--- config.mk ---
export PLATFORM = asap7
export DESIGN_NAME = clos_port_rx
export DESIGN_NICKNAME = d
export VERILOG_FILES = /design/src/rtl/clos_port_rx.sv
export SDC_FILE = /design/constraint.sdc
export NUM_CORES = 1
export LEC_CHECK = 0
export ABC_AREA = 1
export BUFFER_PORTS_ARGS = -buffer_cell BUFx2_ASAP7_75t_R
export CORE_MARGIN = 1
export CORE_UTILIZATION = 47
export CORNER = WC
export DETAILED_ROUTE_END_ITERATION = 8
export GPL_TIMING_DRIVEN = 0
export PLACE_DENSITY = 0.7
export SYNTH_ARGS = -nofsm -noshare
export SYNTH_HDL_FRONTEND = slang
export SYNTH_SLANG_ARGS = --single-unit
--- constraint.sdc ---
# times in ps, capacitances in fF
create_clock -name clk -period 470 [get_ports clk]
set_input_delay 23.5 -clock clk [delete_from_list [all_inputs] [get_ports clk]]
set_output_delay 23.5 -clock clk [all_outputs]
set_load 1 [all_outputs]
--- src/rtl/clos_port_rx.sv ---
// Clocked receiving end of one Clos output virtual circuit: synchronises 1-of-4 + eof
// wires, decodes 4-phase tokens, acknowledges them and buffers words behind valid/ready.
module clos_port_rx #(
  parameter int DW    = 8,
  parameter int SCN   = DW / 2,
  parameter int DEPTH = 4,
  parameter int SYNC  = 2
) (
  input  logic                       clk,
  input  logic                       rst,
  input  logic [SCN-1:0]             d0,
  input  logic [SCN-1:0]             d1,
  input  logic [SCN-1:0]             d2,
  input  logic [SCN-1:0]             d3,
  input  logic                       d4,
  output logic                       a,
  output logic                       a4,
  output logic [DW-1:0]              out_data,
  output logic                       out_eof,
  output logic                       out_valid,
  input  logic                       out_ready,
  output logic [$clog2(DEPTH+1)-1:0] count,
  output logic                       err,
  output logic [1:0]                 state
);

  localparam int CW = $clog2(DEPTH + 1);
  localparam int PW = (DEPTH > 1) ? $clog2(DEPTH) : 1;
  localparam int IW = 4 * SCN + 1;

  typedef enum logic [1:0] {IDLE = 2'd0, ACKD = 2'd1, ACKE = 2'd2} state_t;

  // Handshake: out_valid means the head entry is stable; it is consumed on any
  // clock edge where out_valid and out_ready are both high.

  logic [IW-1:0] sync_q [SYNC];
  logic [IW-1:0] s_all;
  logic [SCN-1:0] s0, s1, s2, s3;
  logic s4;

  always_ff @(posedge clk) begin
    if (rst) begin
      for (int i = 0; i < SYNC; i++) sync_q[i] <= '0;
    end else begin
      sync_q[0] <= {d4, d3, d2, d1, d0};
      for (int i = 1; i < SYNC; i++) sync_q[i] <= sync_q[i-1];
    end
  end

  assign s_all = sync_q[SYNC-1];
  assign s0    = s_all[SCN-1:0];
  assign s1    = s_all[2*SCN-1:SCN];
  assign s2    = s_all[3*SCN-1:2*SCN];
  assign s3    = s_all[4*SCN-1:3*SCN];
  assign s4    = s_all[4*SCN];

  logic [DW-1:0] word;
  logic [3:0]    hot;
  logic          any_zero, any_multi, any_set;

  // Bit 0 of the index is set by wires 1/3, bit 1 by wires 2/3 (valid when one-hot).
  always_comb begin
    word      = '0;
    hot       = '0;
    any_zero  = 1'b0;
    any_multi = 1'b0;
    any_set   = 1'b0;
    for (int k = 0; k < SCN; k++) begin
      hot = {s3[k], s2[k], s1[k], s0[k]};
      if (hot == 4'd0) any_zero = 1'b1;
      else             any_set  = 1'b1;
      if ((hot & (hot - 4'd1)) != 4'd0) any_multi = 1'b1;
      word[2*k +: 2] = {s2[k] | s3[k], s1[k] | s3[k]};
    end
  end

  logic complete, data_zero, bad, full;
  assign complete  = !any_zero && !any_multi;
  assign data_zero = !any_set;
  assign bad       = any_multi || (s4 && any_set);
  assign full      = !(count < CW'(DEPTH));

  state_t st, st_nxt;
  logic   a_nxt, a4_nxt, push, push_eof, err_set, pop;

  always_comb begin
    st_nxt   = st;
    a_nxt    = a;
    a4_nxt   = a4;
    push     = 1'b0;
    push_eof = 1'b0;
    err_set  = 1'b0;
    case (st)
      IDLE: begin
        if (bad) begin
          err_set = 1'b1;
        end else if (complete && !s4 && !full) begin
          push   = 1'b1;
          a_nxt  = 1'b1;
          st_nxt = ACKD;
        end else if (s4 && data_zero && !full) begin
          push     = 1'b1;
          push_eof = 1'b1;
          a4_nxt   = 1'b1;
          st_nxt   = ACKE;
        end
      end
      ACKD: if (data_zero) begin
        a_nxt  = 1'b0;
        st_nxt = IDLE;
      end
      ACKE: if (!s4) begin
        a4_nxt = 1'b0;
        st_nxt = IDLE;
      end
      default: begin
        a_nxt  = 1'b0;
        a4_nxt = 1'b0;
        st_nxt = IDLE;
      end
    endcase
  end

  always_ff @(posedge clk) begin
    if (rst) begin
      st  <= IDLE;
      a   <= 1'b0;
      a4  <= 1'b0;
      err <= 1'b0;
    end else begin
      st  <= st_nxt;
      a   <= a_nxt;
      a4  <= a4_nxt;
      err <= err | err_set;
    end
  end

  assign state = st;

  logic [DW:0]   mem [DEPTH];
  logic [PW-1:0] wr_ptr, rd_ptr;

  function automatic logic [PW-1:0] ptr_inc(input logic [PW-1:0] p);
    return (p == PW'(DEPTH - 1)) ? '0 : p + PW'(1);
  endfunction

  assign pop = out_valid && out_ready;

  always_ff @(posedge clk) begin
    if (rst) begin
      for (int i = 0; i < DEPTH; i++) mem[i] <= '0;
      wr_ptr <= '0;
      rd_ptr <= '0;
      count  <= '0;
    end else begin
      if (push) begin
        mem[wr_ptr] <= {push_eof, push_eof ? {DW{1'b0}} : word};
        wr_ptr      <= ptr_inc(wr_ptr);
      end
      if (pop) rd_ptr <= ptr_inc(rd_ptr);
      case ({push, pop})
        2'b10:   count <= count + CW'(1);
        2'b01:   count <= count - CW'(1);
        default: count <= count;
      endcase
    end
  end

  assign out_valid           = (count != '0);
  assign {out_eof, out_data} = mem[rd_ptr];

endmodule

==> results.tsv, run 1 <==
stage	metric	value	unit
outcome	status	finished, violations left	
outcome	failing checks	negative setup slack	
clock_network	CTS H-tree depth	3	
global_route	Total GRT Usage	7.274	%
worst_setup_path	worst path arrival time	550	ps
sta	final setup margin	-8.180	ps
layout	Final Core Density	61.45	%
logic_synthesis	mapped cell area	58.82	sq um
worst_setup_path	WS Path Type	reg -> reg	
floorplanning	initial core utilization	47.76	%
worst_setup_path	startpoint class of the critical path	flip-flop	
logic_synthesis	post-synthesis sequential area ratio	41.65	%
logic_synthesis	Yosys Warn Count	1	
logic_synthesis	Mapped Nets	471	
placement	Post-DP HPWL	685.8	microns
power	Leak	962.0	nW
global_route	total grt overflow	0	
power	Seq pwr share	47.8	%
clock_network	TritonCTS clock tree	built	
route	Residual DRC	0	
clock_network	Clk Latency, worst-skew pair	92	ps
floorplanning	total die area	173.9	sq um
route	drt pass-1 iters	3	
route	post-route ant nets	0	
power	switching pwr	99.95	uW
layout	share of post-route cells with drive strength above 1	37.25	%
sta	Max Clock Skew	5.739	ps
floorplanning	Core ar.	123.1	sq um
worst_setup_path	critical path endpoint category	flip-flop	
floorplanning	Core Rows	41	
sta	Worst-Margin Slew	207.8	ps
global_route	largest net degree at the start of global routing	15	
logic_synthesis	Area contributors post-synth	DFFHQNx1, NAND2x1, NOR2x1, OAI21x1, AO21x1	
placement	Placement Setup Slack	-70.84	ps
power	Clock power frac	31.7	%
sta	Final setup viols	30	
sta	Max-slew headroom	35.07	%
power	Comb pwr share	20.5	%
layout	Layout area overhead	28.66	%
placement	# port buffers	36	
clock_network	clock sinks	84	
worst_setup_path	R2R setup slack	-8	ps
flow_run	number of max-cap violations	0	
power	PD cells	4877	mW/mm^2
worst_setup_path	critical path peak fanout	4	
layout	Antenna diodes	0	
placement	gpl congestion	0.5215	
clock_network	clock slew at reported path FFs	37	ps
worst_setup_path	worst r2r path cells	13	
clock_network	CTS Buffer Depth	2	
logic_synthesis	Synth top area share	41.65	%
power	internal power	268.1	uW
logic_synthesis	average cell area after synthesis	0.1304	sq um
sta	fin crit share	101.7	%
clock_network	Num CTS Buffers	9	
global_route	vias in the first global route	3861	
route	Initial DRC Count	40	
logic_synthesis	Cells after Synth	451	
worst_setup_path	CP Data Required Time	541	ps
route	drt via density	5.636	
sta	Setup TNS Final	-152.0	ps
sta	fin. max-slew vios	0	
power	Net Sw Frac	27.08	%
clock_network	CTS root buf	BUFx4	
route	WL/cell	1.460	microns
floorplanning	Boundary Pins	38	
logic_synthesis	Synth Register Bits	84	
route	total wire length	990	microns
power	Max VDD drop	3.229	mV
sta	final count of hold timing violations	0	
min_path	Tightest Hold Check Type	in -> reg	
sta	Fmax achieved	2.091	GHz
floorplanning	die width	13.19	microns
min_path	Hold Crit Depth	4	
route	vias	3821	
logic_synthesis	Synth area leader	DFFHQNx1	
sta	unrepaired setup endpoints after global routing	yes	
logic_synthesis	count of cell types in the netlist	23	
layout	Layout Nets	612	
global_route	first-pass GRT wire length	1676	microns
floorplanning	Die Span Y	13.19	microns
sta	final worst path period need	478.2	ps
[through the flow]
step | hold WS (ps) | instances | cell area [sq um] | total power [mW]
after floorplan | 34.44 | 451 | 58.99 | 0.2320
final | 9.803 | 678 | 75.67 | 0.3690
after global placement | 60.21 | 569 | 64.01 | 0.2441
after global routing | 2.822 | 678 | 75.67 | 0.3800
after detailed placement | 60.45 | 569 | 64.01 | 0.2447
after CTS | 6.258 | 657 | 72.29 | 0.3677
[power by group through the flow]
stage          Combinational [mW]  Clock, mW  Sequential (mW)
6_report                   0.0755      0.117            0.176
5_1_grt                    0.0799      0.124            0.177
4_1_cts                    0.0725      0.119            0.176
3_5_place_dp               0.0609          0            0.184
3_3_place_gp               0.0604          0            0.184
2_1_floorplan              0.0486          0            0.183
[state kept, by name, summed over array words and instances (netlist names), named ones only]
name	flops
mem	36
sync_q	34
a4	1
state	2
a	1
err	1
count	3
rd_ptr	2
wr_ptr	2
[cells by family (layout without fill, tap and decap cells)]
family | after synthesis | count (layout) | share of synthesized area, %
simple gates | 189 | 191 | 32.80
buf+inv | 76 | 219 | 7.263
compound gates | 102 | 102 | 18.29
flops | 84 | 84 | 41.65
[cells in the final DEF, fill, tap and decap left out, drive strengths merged]
master	instances
AND2	25
AO21	43
NOR3	4
NOR2	58
BUF	156
AOI21	21
OAI22	4
AND3	4
NAND2	76
OAI21	34
OR3	5
OR2	1
NAND3	18
DFFHQN	84
INV	63
[per-layer routing]
metal	global-route usage, %	routed length, microns	part of all wire (%)
M4	2.079	59	6.0
M6	0	0	0
M7	0	0	0
M5	2.202	19	1.9
M3	16.10	532	54
M2	14.89	379	38
[path summary, 6_finish.rpt]
path,startpoint,to
hold reg to reg,sync_q[0][9]$_SDFF_PP0_,sync_q[0][26]$_SDFF_PP0_
setup / recovery,sync_q[0][32]$_SDFF_PP0_,mem[0][3]$_SDFFCE_PN0P_
hold / removal,d4,sync_q[0][16]$_SDFF_PP0_
setup reg to reg,sync_q[0][32]$_SDFF_PP0_,mem[0][3]$_SDFFCE_PN0P_
[Yosys cell counts (all sizes together)]
cell type   n
AOI21      21
NAND2      76
AND2       25
NOR3        4
BUF        16
OAI22       4
INV        60
AND3        4
NAND3      16
OR3         5
DFFHQN     84
NOR2       58
OAI21      34
OR2         1
AO21       43
[final cells by class]
cell class | count | area (sq um)
buffer | 15 | 1.648
clock buffer | 12 | 1.764
clock inverter | 3 | 0.2916
fill | 626 | 47.47
inverter | 60 | 2.741
multi-input combinational | 293 | 32.12
sequential | 84 | 24.49
tap | 82 | 2.391
timing repair buffer | 129 | 10.22
[critical path, cell delays in order, from the launching register on]
cell and delay [ps]:
DFFHQNx1 103, BUFx3 42, NOR2x1 17, NOR2x1 18
NAND2x1 23, NOR2x1 26, NAND2x2 37, NOR3x2 33
NAND2x2 33, INVx3 21, AOI21x1 29, BUFx3 43
NAND2x1 19, OAI21x1 13
[timing repair]
action / 4_1_cts / 5_1_grt
setup buffers: 37 / 18
setup endpoints to repair: 49 / 42
endpoints found under the hold margin: 19 / 0
resized for setup: 5 / 22
pin swaps: 12 / 16
hold buffers: 36 / 0
cloned: 0 / 4
No activity file was read; power rests on OpenSTA's default activity.
==> inputs of run 2 (changes only) <==
Settings changed: SETUP_SLACK_MARGIN from default to 10.0.
==> run 2 against run 1 <==
Compared with the run above: the flow still finishes with violations (negative setup slack); clock power hardly changed; via count is 0.21% lower; routed wire length is 0.10% higher; utilization is 0.13 points higher; first-iteration DRC count is 7.5% higher; register-to-register slack hardly changed; die area stayed put; global-route usage stayed put; sequential share of layout area is 0.068 points lower; fmax is 0.22% lower; critical path depth stayed put; combinational power is 1% higher.
==> results.tsv, run 2 (synthesis gave the netlist of run 1 again) <==
stage	metric	value	unit
floorplanning	Core Rows	41	
placement	Placement Setup Slack	-70.84	ps
worst_setup_path	CP peak stage delay	103	ps
route	DR top layer	M5	
worst_setup_path	R2R Path Start	sync_q[0][32]$_SDFF_PP0_	
global_route	vias in the first global route	3856	
sta	fin crit share	102.0	%
worst_setup_path	critical path endpoint category	flip-flop	
sta	hold_ws	9.851	ps
worst_setup_path	critical path peak fanout	4	
power	Max VDD drop	3.239	mV
layout	share of post-route cells with drive strength above 1	37.35	%
floorplanning	Die Span Y	13.19	microns
layout	most frequent cells in the layout	BUFx2, DFFHQNx1, NAND2x1, INVx1, NOR2x1	
placement	Placed Instances	569	
clock_network	CTS Buffer Depth	2	
route	Residual DRC	0	
floorplanning	initial core utilization	47.76	%
clock_network	Clk Latency, worst-skew pair	92	ps
sta	Max Clock Skew	5.769	ps
sta	Final setup viols	30	
layout	Seq. cell area	24.49	sq um
layout	Antenna diodes	0	
global_route	largest net degree at the start of global routing	15	
route	Initial DRC Count	43	
route	total wire length	991	microns
min_path	Tightest Hold Check Type	in -> reg	
clock_network	TritonCTS clock tree	built	
worst_setup_path	CP Data Required Time	541	ps
clock_network	clock slew at reported path FFs	37	ps
floorplanning	Boundary Pins	38	
clock_network	Num CTS Buffers	9	
worst_setup_path	CP cell instances	BUFx3, NOR2x1, NOR2x1, NAND2x1, NOR2x1, NAND2x2, NOR3x2, NAND2x2, INVx3, AOI21x1, BUFx3, NAND2x1, OAI21x1	
worst_setup_path	startpoint class of the critical path	flip-flop	
placement	# port buffers	36	
layout	Layout Nets	613	
layout	footprint of the multi-input gates	32.12	sq um
flow_run	number of max-cap violations	0	
placement	Post-DP HPWL	685.8	microns
worst_setup_path	CP Launch Point	sync_q[0][32]$_SDFF_PP0_	
floorplanning	Core ar.	123.1	sq um
global_route	first-pass GRT wire length	1676	microns
worst_setup_path	WS Path Type	reg -> reg	
layout	# fillers	626	
power	PD cells	4880	mW/mm^2
global_route	Total GRT Usage	7.274	%
route	drt via density	5.616	
clock_network	clock sinks	84	
sta	fin. max-slew vios	0	
outcome	status	finished, violations left	
power	Leak	965.2	nW
layout	biggest regs	mem (36), sync_q (34), count (3)	
power	total power	370.1	uW
route	WL/cell	1.459	microns
layout	final std cells w/o fill	679	
worst_setup_path	R2R setup slack	-9	ps
route	routed wire length on M4	62	microns
worst_setup_path	crit-path most repeated cell	NOR2x1	
sta	final setup margin	-9.212	ps
global_route	total grt overflow	0	
sta	Setup TNS Final	-162.5	ps
placement	gpl congestion	0.5215	
layout	Layout area overhead	28.93	%
worst_setup_path	crit path to	mem[0][3]$_SDFFCE_PN0P_	
route	drt pass-1 iters	3	
clock_network	CTS H-tree depth	3	
layout	commonest non-fill, non-tap cell in the layout	BUFx2	
worst_setup_path	RR Endpoint	mem[0][3]$_SDFFCE_PN0P_	
sta	Fmax achieved	2.087	GHz
clock_network	CTS root buf	BUFx4	
route	vias	3813	
sta	Worst-Margin Slew	206.9	ps
layout	Biggest register	mem	
route	post-route ant nets	0	
sta	Max-slew headroom	35.36	%
route	WL M2	374	microns
layout	max reg flops	36	
worst_setup_path	CP max-delay cell	DFFHQNx1	
worst_setup_path	worst path arrival time	551	ps
outcome	failing checks	negative setup slack	
route	M3 Routed Length	534	microns
floorplanning	total die area	173.9	sq um
sta	unrepaired setup endpoints after global routing	yes	
floorplanning	die width	13.19	microns
sta	final worst path period need	479.2	ps
worst_setup_path	worst r2r path cells	13	
sta	final count of hold timing violations	0	
-- run 2: changes by cell type in the layout (fill, tap and decap cells not counted) --
cell | before | now
BUFx6f | 10 | 11
BUFx3 | 18 | 19
BUFx2 | 114 | 113
-- run 2: how the worst min path moves through the flow --
stage	startpoint	end	slack, ps	cells past startpoint
after detailed placement	d3[2]	sync_q[0][14]$_SDFF_PP0_	60	2
final	d3[0]	sync_q[0][12]$_SDFF_PP0_	10	4
after floorplan	d2[2]	sync_q[0][10]$_SDFF_PP0_	34	1
after CTS	d0[0]	sync_q[0][0]$_SDFF_PP0_	6	4
after global placement	d0[2]	sync_q[0][2]$_SDFF_PP0_	60	2
after global routing	d0[0]	sync_q[0][0]$_SDFF_PP0_	3	4
-- run 2: layout make-up --
type	instances	share of cell area [%]
timing repair buffer	130	13.69
inverter	60	3.615
clock inverter	3	0.3845
buffer	15	2.173
tap	82	3.153
multi-input combinational	293	42.36
sequential	84	32.30
clock buffer	12	2.326
-- run 2: repair_timing --
action	4_1_cts	5_1_grt
hold buffers	36	0
gates cloned	0	4
pin swaps	13	20
setup endpoints to repair	50	50
endpoints found under the hold margin	19	0
gates resized for setup	6	23
setup buffers	37	19
-- run 2: where the power goes --
group | leakage [nW] | switching [mW] | total (mW) | internal [mW]
logic | 702 | 0.0398 | 0.0766 | 0.0361
clock network | 38.2 | 0.0564 | 0.117 | 0.0607
registers | 225 | 0.00392 | 0.176 | 0.172
-- run 2: critical path, delay by kind of cell, from the launching register on --
family | cells | cell delay [ps]
AO/OA/AOI/OAI | 2 | 42
buffers and inverters | 3 | 105
flip-flops | 1 | 103
AND/OR/NAND/NOR | 8 | 206
-- run 2: metrics by stage --
stage / utilization, % / area (sq um)
after floorplan: - / 58.99
after CTS: 58.71 / 72.30
after detailed placement: 51.98 / 64.01
after global routing: 61.58 / 75.83
after global placement: 51.98 / 64.01
final: 61.58 / 75.83
-- run 2: metal layers --
| metal | track usage, % | vias to the layer above |
|---|---|---|
| M7 | 0 | - |
| M6 | 0 | 0 |
| M5 | 2.202 | 0 |
| M4 | 2.079 | 23 |
| M3 | 16.10 | 116 |
| M2 | 14.89 | 1989 |
| M1 | - | 1685 |
==> inputs of run 3 (changes only) <==
Settings changed: CAP_MARGIN from default to 20, PLACE_DENSITY 0.7 to 0.68.
==> run 3 against run 2 <==
Compared with the run above: the run still ends with negative setup slack unresolved; first-iteration DRC count rose by 4.7%; utilization fell by 0.71 points; power rose by 4.8%; clock skew rose by 0.18 ps; critical endpoint is now mem[2][1]$_SDFFCE_PN0P_; largest cell class unchanged.
==> results.tsv, run 3 (synthesis gave the netlist of run 1 again) <==
stage	metric	value	unit
outcome	status	finished, violations left	
outcome	failing checks	negative setup slack	
clock_network	TritonCTS clock tree	built	
worst_setup_path	WS Path Type	reg -> reg	
worst_setup_path	R2R setup slack	-4	ps
clock_network	Clk Latency, worst-skew pair	93	ps
worst_setup_path	crit path to	mem[2][1]$_SDFFCE_PN0P_	
sta	final worst path period need	474.4	ps
route	Residual DRC	0	
worst_setup_path	R2R Path Start	sync_q[0][32]$_SDFF_PP0_	
route	total wire length	961	microns
layout	Layout area overhead	27.44	%
worst_setup_path	crit-path most repeated cell	NOR2x1	
clock_network	clock slew at reported path FFs	37	ps
clock_network	CTS Buffer Depth	2	
route	post-route ant nets	0	
floorplanning	Die Span Y	13.19	microns
power	Leak	961.8	nW
sta	Max Clock Skew	5.953	ps
layout	Final Core Density	60.87	%
sta	fin. max-slew vios	0	
floorplanning	total die area	173.9	sq um
power	Max VDD drop	3.507	mV
layout	share of post-route cells with drive strength above 1	36.16	%
sta	unrepaired setup endpoints after global routing	yes	
flow_run	number of max-cap violations	0	
power	PD cells	5175	mW/mm^2
global_route	total grt overflow	0	
worst_setup_path	critical path endpoint category	flip-flop	
layout	max reg flops	36	
clock_network	Num CTS Buffers	9	
floorplanning	Core Rows	41	
placement	gpl congestion	0.5198	
clock_network	CTS root buf	BUFx4	
layout	Antenna diodes	0	
placement	Post-DP HPWL	693.4	microns
min_path	Tightest Hold Check Type	in -> reg	
clock_network	clock sinks	84	
sta	hold_ws	4.927	ps
global_route	Total GRT Usage	7.337	%
route	WL/cell	1.432	microns
worst_setup_path	CP max-delay cell	DFFHQNx1	
layout	Layout Nets	604	
worst_setup_path	CP bufs+invs	3	
floorplanning	Boundary Pins	38	
worst_setup_path	RR Endpoint	mem[2][1]$_SDFFCE_PN0P_	
layout	final std cells w/o fill	671	
min_path	hold_sp	rst	
placement	Placement Setup Slack	-66.56	ps
route	vias	3809	
placement	Placed Instances	569	
layout	biggest regs	mem (36), sync_q (34), count (3)	
worst_setup_path	CP top delay family	simple AND/OR/NAND/NOR gates	
worst_setup_path	worst path arrival time	543	ps
sta	Final setup viols	25	
global_route	largest net degree at the start of global routing	15	
worst_setup_path	critical path peak fanout	9	
global_route	first-pass GRT wire length	1666	microns
worst_setup_path	CP peak stage delay	104	ps
layout	Biggest register	mem	
sta	Setup TNS Final	-52.69	ps
route	Initial DRC Count	45	
worst_setup_path	CP Data Required Time	539	ps
sta	Max-slew headroom	55.01	%
placement	# port buffers	36	
sta	final count of hold timing violations	0	
worst_setup_path	CP cell instances	BUFx3, NOR2x1, NOR2x1, NAND2x1, NOR2x1, NAND2x2, NOR3x2, NAND2x2, INVx3, AOI21x1, BUFx6f, NAND2x1, OAI21x1	
sta	fin crit share	100.9	%
floorplanning	die width	13.19	microns
worst_setup_path	Crit path depth	13	
worst_setup_path	startpoint class of the critical path	flip-flop	
clock_network	CTS H-tree depth	3	
route	drt pass-1 iters	4	
floorplanning	Core ar.	123.1	sq um
sta	Worst-Margin Slew	144.0	ps
route	drt via density	5.677	
layout	commonest non-fill, non-tap cell in the layout	BUFx2	
sta	Fmax achieved	2.108	GHz
floorplanning	initial core utilization	47.76	%
sta	final setup margin	-4.360	ps
layout	most frequent cells in the layout	BUFx2, DFFHQNx1, NAND2x1, INVx1, NOR2x1	
worst_setup_path	CP Launch Point	sync_q[0][32]$_SDFF_PP0_	
global_route	vias in the first global route	3851	
worst_setup_path	worst r2r path cells	13	
==> run 3: cell count changes in the layout (fill, tap and decap cells not counted), sizes merged <==
cell,change
NAND3,-1
BUF,-6
INV,-1
==> run 3: timing repair <==
action,in CTS,in global routing
setup endpoints to repair,51,49
gates cloned,2,0
resized for setup,11,12
hold buffers,35,0
setup buffers,46,4
pin swaps,21,5
hold endpoints to repair,19,0
==> run 3: report_power, final <==
group	internal (mW)	leakage, nW	switching (mW)
sequential	0.172	225	0.00384
clock	0.0790	47.9	0.0571
combinational	0.0355	689	0.0393
==> run 3: how the worst min path moves through the flow <==
stage	end	slack [ps]	depth (start not counted)
after floorplan	sync_q[0][10]$_SDFF_PP0_	34	1
after detailed placement	sync_q[0][13]$_SDFF_PP0_	60	2
after global routing	sync_q[0][12]$_SDFF_PP0_	1	4
after CTS	flip-flop	2	3
final	flip-flop	5	3
after global placement	sync_q[0][2]$_SDFF_PP0_	60	2
==> run 3: metal layers <==
layer	track usage, %	routed length, microns	vias to the layer above
M7	0	0	-
M6	0	0	0
M5	2.507	24	0
M4	1.853	48	27
M3	16.24	505	108
M2	14.99	382	2000
M1	-	-	1674
==> run 3: area by class of cell <==
cell class	instances	area [sq um]
inverters	60	2.741
flip-flops and latches	84	24.49
well taps	82	2.391
clock inverters	2	0.1750
plain buffers	15	1.633
repair buffers	122	10.00
fillers	623	48.19
multi-input cells	292	31.20
clock buffers	14	2.318
==> run 3: metrics by stage <==
step	total power [mW]	instance area [sq um]
global route	0.3986	74.96
finish	0.3879	74.96
CTS	0.3881	74.11
global placement	0.2441	64.01
detailed placement	0.2447	64.01
floorplan	0.2320	58.99
==> run 3: worst register-to-register path: cells and delay by family (launching register included) <==
kind | cells | stage delay (ps)
AND/OR/NAND/NOR | 8 | 209
buffers and inverters | 3 | 104
flip-flops | 1 | 104
AO/OA/AOI/OAI | 2 | 35
